<file path="src/rtl/hba_gpio_in_cond_if.sv">
// hba_gpio_in_cond_if: pad-side inputs, config and conditioned outputs of the GPIO input stage
interface hba_gpio_in_cond_if #(
    parameter int NUM_PINS     = 4,
    parameter int CNT_WIDTH    = 16,
    parameter int GLITCH_WIDTH = 8
);
    logic [NUM_PINS-1:0]     pin_raw;
    logic [CNT_WIDTH-1:0]    hold_cycles;
    logic                    glitch_clr;
    logic [NUM_PINS-1:0]     pin_clean;
    logic [NUM_PINS-1:0]     pin_rise;
    logic [NUM_PINS-1:0]     pin_fall;
    logic                    change_any;
    logic [GLITCH_WIDTH-1:0] glitch_count;

    modport master (
        output pin_raw, hold_cycles, glitch_clr,
        input  pin_clean, pin_rise, pin_fall, change_any, glitch_count
    );
    modport slave (
        input  pin_raw, hold_cycles, glitch_clr,
        output pin_clean, pin_rise, pin_fall, change_any, glitch_count
    );
endinterface

</file>
<file path="src/rtl/hba_gpio_in_cond.sv">
// hba_gpio_in_cond: synchronise and debounce pad inputs, with edge strobes and a glitch counter
module hba_gpio_in_cond #(
    parameter int NUM_PINS     = 4,
    parameter int CNT_WIDTH    = 16,
    parameter int GLITCH_WIDTH = 8
) (
    input logic               hba_clk,
    input logic               hba_reset,
    hba_gpio_in_cond_if.slave bus
);
    logic [NUM_PINS-1:0]     s1, s2, clean, rise, fall, commit, glitch;
    logic [CNT_WIDTH-1:0]    h_m1;
    logic [GLITCH_WIDTH-1:0] gcnt;
    logic                    chg;

    // hold of 0 behaves as 1; >= compare lets a lowered hold commit a pending count
    assign h_m1 = (bus.hold_cycles == '0) ? '0 : bus.hold_cycles - CNT_WIDTH'(1);

    always_ff @(posedge hba_clk or negedge hba_reset)
        if (!hba_reset) begin
            s1 <= '0;
            s2 <= '0;
        end else begin
            s1 <= bus.pin_raw;
            s2 <= s1;
        end

    for (genvar i = 0; i < NUM_PINS; i++) begin : g_pin
        logic [CNT_WIDTH-1:0] cnt;
        logic                 mis;
        assign mis       = s2[i] ^ clean[i];
        assign commit[i] = mis && cnt >= h_m1;
        assign glitch[i] = !mis && cnt != '0;
        always_ff @(posedge hba_clk or negedge hba_reset)
            if (!hba_reset)
                cnt <= '0;
            else
                cnt <= (commit[i] || glitch[i]) ? '0 : mis ? cnt + CNT_WIDTH'(1) : cnt;
    end

    always_ff @(posedge hba_clk or negedge hba_reset)
        if (!hba_reset) begin
            clean <= '0;
            rise  <= '0;
            fall  <= '0;
            chg   <= 1'b0;
            gcnt  <= '0;
        end else begin
            clean <= clean ^ commit;
            rise  <= commit & ~clean;
            fall  <= commit & clean;
            chg   <= |commit;
            gcnt  <= bus.glitch_clr ? '0 : (|glitch && !(&gcnt)) ? gcnt + GLITCH_WIDTH'(1) : gcnt;
        end

    assign bus.pin_clean    = clean;
    assign bus.pin_rise     = rise;
    assign bus.pin_fall     = fall;
    assign bus.change_any   = chg;
    assign bus.glitch_count = gcnt;
endmodule

</file>
<file path="src/flat_wrapper.sv">
// flat-port wrapper written by rule: the top's interface ports become plain ports
module hba_gpio_in_cond_flat 
#(
    parameter int NUM_PINS     = 4,
    parameter int CNT_WIDTH    = 16,
    parameter int GLITCH_WIDTH = 8
)
  (hba_clk, hba_reset, bus_pin_raw, bus_hold_cycles, bus_glitch_clr, bus_pin_clean, bus_pin_rise, bus_pin_fall, bus_change_any, bus_glitch_count);
  hba_gpio_in_cond_if #(.NUM_PINS(NUM_PINS), .CNT_WIDTH(CNT_WIDTH), .GLITCH_WIDTH(GLITCH_WIDTH)) bus_i ();
  input logic hba_clk;
  input logic hba_reset;
  input wire logic [$bits(bus_i.pin_raw)-1:0] bus_pin_raw;
  input wire logic [$bits(bus_i.hold_cycles)-1:0] bus_hold_cycles;
  input wire logic [$bits(bus_i.glitch_clr)-1:0] bus_glitch_clr;
  output wire logic [$bits(bus_i.pin_clean)-1:0] bus_pin_clean;
  output wire logic [$bits(bus_i.pin_rise)-1:0] bus_pin_rise;
  output wire logic [$bits(bus_i.pin_fall)-1:0] bus_pin_fall;
  output wire logic [$bits(bus_i.change_any)-1:0] bus_change_any;
  output wire logic [$bits(bus_i.glitch_count)-1:0] bus_glitch_count;
  assign bus_i.pin_raw = bus_pin_raw;
  assign bus_i.hold_cycles = bus_hold_cycles;
  assign bus_i.glitch_clr = bus_glitch_clr;
  assign bus_pin_clean = bus_i.pin_clean;
  assign bus_pin_rise = bus_i.pin_rise;
  assign bus_pin_fall = bus_i.pin_fall;
  assign bus_change_any = bus_i.change_any;
  assign bus_glitch_count = bus_i.glitch_count;
  hba_gpio_in_cond #(.NUM_PINS(NUM_PINS), .CNT_WIDTH(CNT_WIDTH), .GLITCH_WIDTH(GLITCH_WIDTH)) u_core (.hba_clk(hba_clk), .hba_reset(hba_reset), .bus(bus_i));
endmodule
</file>
<file path="config.mk">
export PLATFORM = asap7
export DESIGN_NAME = hba_gpio_in_cond_flat
export DESIGN_NICKNAME = d
export VERILOG_FILES = /design/src/rtl/hba_gpio_in_cond_if.sv /design/src/rtl/hba_gpio_in_cond.sv /design/src/flat_wrapper.sv
export SDC_FILE = /design/constraint.sdc
export NUM_CORES = 1
export LEC_CHECK = 0
export ABC_CLOCK_PERIOD_IN_PS = 800
export BUFFER_PORTS_ARGS = -buffer_cell BUFx3_ASAP7_75t_R
export CAP_MARGIN = 25
export CORE_UTILIZATION = 65
export CORNER = TC
export DETAILED_ROUTE_END_ITERATION = 16
export PLACE_DENSITY = 0.95
export SLEW_MARGIN = 0
export SYNTH_ARGS = -nofsm -noshare
export SYNTH_HDL_FRONTEND = slang
export SYNTH_SLANG_ARGS = --single-unit
</file>
<file path="constraint.sdc">
# times in ps, capacitances in fF
create_clock -name hba_clk -period 800 [get_ports hba_clk]
set_input_delay 40 -clock hba_clk [delete_from_list [all_inputs] [get_ports hba_clk]]
set_output_delay 40 -clock hba_clk [all_outputs]
set_load 10 [all_outputs]
</file>
==> run metrics, run 1 <==
status=finished, final reports clean; clock sink count=between 90 and 100; final hold slack=between 3 and 4 ps; count of final hold-check violations=0; final WL=slightly above 2 mm; flops & latches, synth=between 90 and 100; share of the synthesized area in the top cell type=between 30% and 40%; clock transition at the registers of the reported paths=roughly 28 ps; Routed WL per cell=~2.1 µm; Site Rows=46; Fmax achieved=between 1.5 and 2 GHz; IO buf count=43; fin crit period=549 ps; most frequent cell on the critical path=OR3x1; main flop type after synthesis=DFFASRHQNx1; Async S/R FF share, synth=100%; crit path capture type=flip-flop; CP Class=primary input to flip-flop; slowest CP cell=NOR3x1; max_cap viols=0; Post-Route Utilization=between 70% and 80%; Max Used Layer=M5; CTS tree=built; wire length on M2=about 700 µm; core box area=~160 µm²; I/O pins=44; GP Congestion=roughly 0.60; P&R area growth vs syn=9.44%; first-pass GRT wire length=~3.3 mm; Pre-Repair DR Iteration Count=4; period utilisation layout=68.6%; simple-gate share of the synthesized area=~30%; Ys Warns=1; Netlist Area Pre-Place=104 µm²; worst hold path class=primary input to flip-flop; Iteration-0 DRC Markers=roughly 320; Fin Setup TNS=0 ps; crit path DAT=597 ps; CTS buffer count=9; NetSw=between 0.1 and 0.15 mW; Die Wd=around 15 µm; vias in the first global route=6768; Lkg Pwr=86.4 nW; Detail Route Antenna Nets=0; sequential share of power=around two fifths; post-synthesis xor/xnor area fraction=approximately 7.9%; most common cell in the netlist=DFFASRHQNx1; Antenna Cells=0; critical path, cell by cell=BUFx3, OR3x1, NOR3x1, AO33x2, OR3x1, OA211x2, AND2x2, AO221x2, OAI21x1, AND3x4; top fanout value on the critical path=21; Worst-Skew Late Latency=~67 ps; clock share of power=27.8%; critical path's largest stage delay=109 ps; Vias=a little under 8000; routed wl M4=about 290 µm; area occupied by multi-input gates=between 60 and 70 µm²; initial core utilization=about 66%; total grt overflow=0; worst slew pin tran=176 ps; Die H=roughly 15 µm; Int Pwr=0.174 mW; Net Sw Frac=around two fifths; complex-gate fraction of the synthesized area=between 20% and 30%; final instance area=114 µm²; sequential element share of the synthesized area=33.9%; Reg area=35.3 µm²; part of the power in combinational logic=between 30% and 40%; Max VDD drop=1.42 mV; HPWL Detailed=around 1.6 mm; placed instance area=111 µm²; M3 WL post-DR=between 1 and 1.5 mm; Syn Inst Count=746; Synth area leader=DFFASRHQNx1; Worst slew margin=a little under half; GRT Util Overall=11.9%; post-DR vias/cell=between 7 and 8; Required @ worst endpoint=848 ps; Clock Tree Buf Depth=2; Worst setup SP type=primary input; clock skew=5.08 ps; P per Cell Area=~2500 nW/µm²; syn_area_per_cell=0.139 µm²; htree depth=3; main combinational cell family by area after synthesis=simple AND/OR/NAND/NOR gates; Clock Tree Root=BUFx4; Fillers=808; Area contributors post-synth=DFFASRHQNx1 34%, XOR2x2 4.8%, NAND2x1 4.5%; Synth cell types=between 50 and 60; Die Area=around 210 µm²; Final Setup Violations=0; Setup WS pre-CTS=about 190 ps; final worst slack=251 ps; largest net degree at the start of global routing=53; Slew Limit Fails=0; DRC viols=0; Final #Nets=around 900; share of post-route cells with drive strength above 1=34.1%; commonest cells in the netlist=93 x DFFASRHQNx1, 65 x INVx1, 53 x NAND2x1, 51 x AND3x1, 43 x OR3x1; post-synthesis adder-cell area fraction=1.52%; RSZ-0062 raised after global routing=no
==> final timing paths <==
check	start	to	slack [ps]	cells past startpoint
max	bus_hold_cycles[5]	u_core.g_pin[3].cnt[11]	251	10
min	bus_pin_raw[3]	u_core.s1[3]	4	3
max reg2reg	u_core.g_pin[1].cnt[1]	u_core.g_pin[1].cnt[15]	338	9
min reg2reg	u_core.s1[1]	u_core.s2[1]	46	1
max in group asynchronous	hba_reset	u_core.g_pin[1].cnt[15]	654	4
min in group asynchronous	hba_reset	u_core.g_pin[3].cnt[15]	11	3
==> stage by stage <==
| step | power, mW | cells |
|---|---|---|
| 4_1_cts | 0.288 | 961 |
| 3_3_place_gp | 0.207 | 933 |
| 6_report | 0.288 | 963 |
| 2_1_floorplan | 0.193 | 838 |
| 5_1_grt | 0.298 | 963 |
| 3_5_place_dp | 0.209 | 933 |
==> state kept, by name, summed over array words and instances (netlist names) <==
name and cells:
u_core.g_pin.cnt 64, u_core.bus.glitch_count 8, u_core.bus.pin_clean 4, u_core.bus.pin_fall 4, u_core.bus.pin_rise 4, u_core.s1 4, u_core.s2 4, u_core.bus.change_any 1
==> placed cells by master, fill, tap and decap left out, drive strengths merged, types with 6 or more instances in the layout <==
cell	Yosys	layout
OA22	9	9
AND3	63	63
OA21	22	22
AND5	8	8
XNOR2	20	20
OR2	37	37
BUF	42	71
AND2	30	30
DFFASRHQN	93	93
OR4	19	19
INV	65	68
OR3	44	44
AO221	8	8
AO21	19	19
OA211	18	18
XOR2	31	31
NOR2	13	13
AND4	43	43
AO22	8	8
NAND2	53	53
MAJ	12	12
AO211	6	6
TIEHI	1	93
OAI21	33	33
==> worst max-delay path, delay by kind of cell <==
kind / cells / cell delay (ps)
compound gates: 4 / 234
simple gates: 5 / 291
buf+inv: 1 / 23
==> cells by family after synthesis <==
kind of cell	Yosys count
other cells	1
flops	93
xor+xnor	51
simple gates	321
fa+ha+maj	12
compound gates	161
buf+inv	107
==> per-layer routing <==
layer,global-route usage [%],vias up
M7,0,-
M6,0,0
M5,2.13,0
M4,3.16,45
M3,24.6,604
M2,28.3,4207
M1,-,2838
==> final cells by class <==
cell class / count / share of cell area [%]
Clock buffer: 11 / 1.14
Clock inverter: 4 / 0.500
Inverter: 65 / 2.50
Multi-Input combinational cell: 545 / 54.5
Sequential cell: 93 / 31.0
Tap cell: 92 / 2.36
Tie cell: 93 / 3.58
Timing Repair Buffer: 60 / 4.42
==> power by group through the flow <==
stage / Sequential [mW] / Clock (mW) / Combinational, mW
floorplan: 0.112 / 0 / 0.0809
global placement: 0.116 / 0 / 0.0915
detailed placement: 0.116 / 0 / 0.0929
CTS: 0.113 / 0.0807 / 0.0942
global route: 0.114 / 0.0847 / 0.0991
finish: 0.113 / 0.0802 / 0.0950
==> repair_timing <==
| item | in CTS | in global routing |
|---|---|---|
| setup buffers | 0 | 0 |
| resized for setup | 0 | 0 |
| hold endpoints to repair | 46 | 2 |
| hold buffers | 13 | 2 |
Note: power is estimated with default switching activity, not from simulation.
==> run 2, diff against run 1 <==
--- a/config.mk
+++ b/config.mk
@@ -5,13 +5,13 @@
 export SDC_FILE = /design/constraint.sdc
 export NUM_CORES = 1
 export LEC_CHECK = 0
-export ABC_CLOCK_PERIOD_IN_PS = 800
+export ABC_CLOCK_PERIOD_IN_PS = 500
 export BUFFER_PORTS_ARGS = -buffer_cell BUFx3_ASAP7_75t_R
 export CAP_MARGIN = 25
-export CORE_UTILIZATION = 65
+export CORE_UTILIZATION = 56
 export CORNER = TC
 export DETAILED_ROUTE_END_ITERATION = 16
-export PLACE_DENSITY = 0.95
+export PLACE_DENSITY = 0.9
 export SLEW_MARGIN = 0
 export SYNTH_ARGS = -nofsm -noshare
 export SYNTH_HDL_FRONTEND = slang
==> constraint.sdc (replaced) <==
# times in ps, capacitances in fF
create_clock -name hba_clk -period 500 [get_ports hba_clk]
set_input_delay 25 -clock hba_clk [delete_from_list [all_inputs] [get_ports hba_clk]]
set_output_delay 25 -clock hba_clk [all_outputs]
set_load 10 [all_outputs]
==> run 2 against run 1 <==
Against the previous run:
- register-to-register slack lost 290 ps
- combinational power is 88% higher
- non-clock buffer count increased by 29
- power up 66%
- worst hold slack better by 1.0 ps
- flip-flop and latch count did not move
- clock power up 62%
- cell count up 3.9%
- die area increased by 14%
- utilization decreased by 8.8 points
- sequential power rose by 50%
- global-route usage fell by 1.4 points
- largest cell class unchanged
==> run metrics, run 2 (same netlist as run 1, synthesis figures left out) <==
status=finished, final reports clean; Antenna Cells=0; sequential share of power=35.5%; Vias=7729; P&R area growth vs syn=12.7%; clock share of power=27.2%; Final Setup Violations=0; clock transition at the registers of the reported paths=31 ps; CTS tree=built; GRT Util Overall=10.5%; Final #Nets=~920; initial core utilization=between 50% and 60%; Slew Limit Fails=0; worst slew pin tran=around 200 ps; first-pass GRT wire length=roughly 3.3 mm; largest net degree at the start of global routing=between 50 and 60; I/O pins=44; CP Class=flip-flop to flip-flop; part of the power in combinational logic=around 37%; critical path's largest stage delay=86 ps; Worst slew margin=38.7%; total grt overflow=0; crit path DAT=between 500 and 600 ps; core box area=183 µm²; max_cap viols=0; P per Cell Area=a little over 4000 nW/µm²; Clock Tree Buf Depth=2; Routed WL per cell=2.10 µm; GP Congestion=0.604; Iteration-0 DRC Markers=165; Required @ worst endpoint=between 500 and 600 ps; vias in the first global route=6966; worst hold path class=primary input to flip-flop; max reg flops=64; Clock Tree Root=BUFx4; Fmax achieved=between 2 and 2.5 GHz; Net Sw Frac=between 40 and 50%; CTS buffer count=9; post-cts resize count=0; period utilisation layout=between 90 and 100%; Post-Route Utilization=about 64%; Pre-Repair DR Iteration Count=3; most frequent cell on the critical path=OR3x1; top fanout value on the critical path=6; count of final hold-check violations=0; clock skew=5.83 ps; DRC viols=0; Die Area=about 240 µm²; Largest Register=u_core.g_pin.cnt; Site Rows=50; Fin Setup TNS=0 ps; HPWL Detailed=1.58 mm; Worst-Skew Late Latency=70 ps; slowest CP cell=DFFASRHQNx1; IO buf count=43; Die H=roughly 16 µm; Worst setup SP type=flip-flop; Detail Route Antenna Nets=0; Int Pwr=0.281 mW; htree depth=3; most frequent cells in the layout=93 x DFFASRHQNx1, 93 x TIEHIx1, 65 x INVx1, 65 x BUFx3, 53 x NAND2x1; post-DR vias/cell=7.72; Lkg Pwr=about 90 nW; share of post-route cells with drive strength above 1=roughly 36%; Fillers=923; clock sink count=93; RSZ-0062 raised after global routing=no; final WL=between 2 and 2.5 mm; NetSw=about 0.20 mW; Die Wd=15.6 µm; critical path, cell by cell=OR4x1, OR3x1, OR2x2, OR3x1, OR2x2, OR3x1, OR3x1, XOR2x2, AND3x1; crit path capture type=flip-flop; Setup Buffers After CTS=0; Hold-fix buffers, CTS=21; Max VDD drop=around 1.9 mV; fin crit period=between 400 and 500 ps
[run 2: cell type report]
type | instances | area, µm² | area share [%]
Clock inverter | 7 | 1.59 | 1.36
Tie cell | 93 | 4.07 | 3.47
Timing Repair Buffer | 89 | 7.58 | 6.47
Inverter | 65 | 2.84 | 2.43
Sequential cell | 93 | 35.3 | 30.1
Multi-Input combinational cell | 545 | 62.0 | 52.9
Tap cell | 100 | 2.92 | 2.49
Clock buffer | 9 | 0.919 | 0.784
[run 2: worst paths after layout]
path	endpoint	cells after the start	startpoint	slack, ps
setup / recovery	u_core.g_pin[2].cnt[14]	9	u_core.g_pin[2].cnt[2]	45
hold / removal	u_core.s1[1]	4	bus_pin_raw[1]	5
setup reg to reg	u_core.g_pin[2].cnt[14]	9	u_core.g_pin[2].cnt[2]	45
hold reg to reg	u_core.s2[1]	1	u_core.s1[1]	41
max in group asynchronous	u_core.g_pin[0].cnt[6]	5	hba_reset	400
min in group asynchronous	u_core.g_pin[3].cnt[1]	5	hba_reset	15
[run 2: worst max-delay path, delay by kind of cell (launching register included)]
family	cells	cell delay [ps]
and+or+nand+nor	8	313
DFF	1	86
xor gates and xnor gates	1	38
[run 2: per-layer routing]
layer	global-route usage (%)	routed length [µm]	vias to the layer above	share of wire, %
M7	0	0	-	0
M6	0	0	0	0
M5	2.75	52	0	2.5
M4	2.09	243	52	12
M3	22.2	1090	538	52
M2	24.0	716	4242	34
M1	-	-	2897	-
[run 2: stage by stage]
| step | instances | instance area [µm²] | setup WS (ps) | hold WS [ps] | total power, mW |
|---|---|---|---|---|---|
| final | 1001 | 117 | 45.1 | 4.65 | 0.478 |
| after global routing | 1001 | 117 | 34.9 | 1.88 | 0.494 |
| after CTS | 1000 | 117 | 47.1 | 1.59 | 0.478 |
| after detailed placement | 963 | 113 | 13.0 | 29.1 | 0.348 |
| after global placement | 963 | 113 | 16.8 | 29.0 | 0.346 |
| after floorplan | 838 | 108 | 70.2 | 3.84 | 0.309 |
[run 2: power groups by stage]
stage	combinational (mW)	clock, mW	sequential [mW]
final	0.179	0.130	0.170
after global routing	0.185	0.138	0.171
after CTS	0.177	0.132	0.170
after detailed placement	0.174	0	0.174
after global placement	0.172	0	0.174
after floorplan	0.129	0	0.180
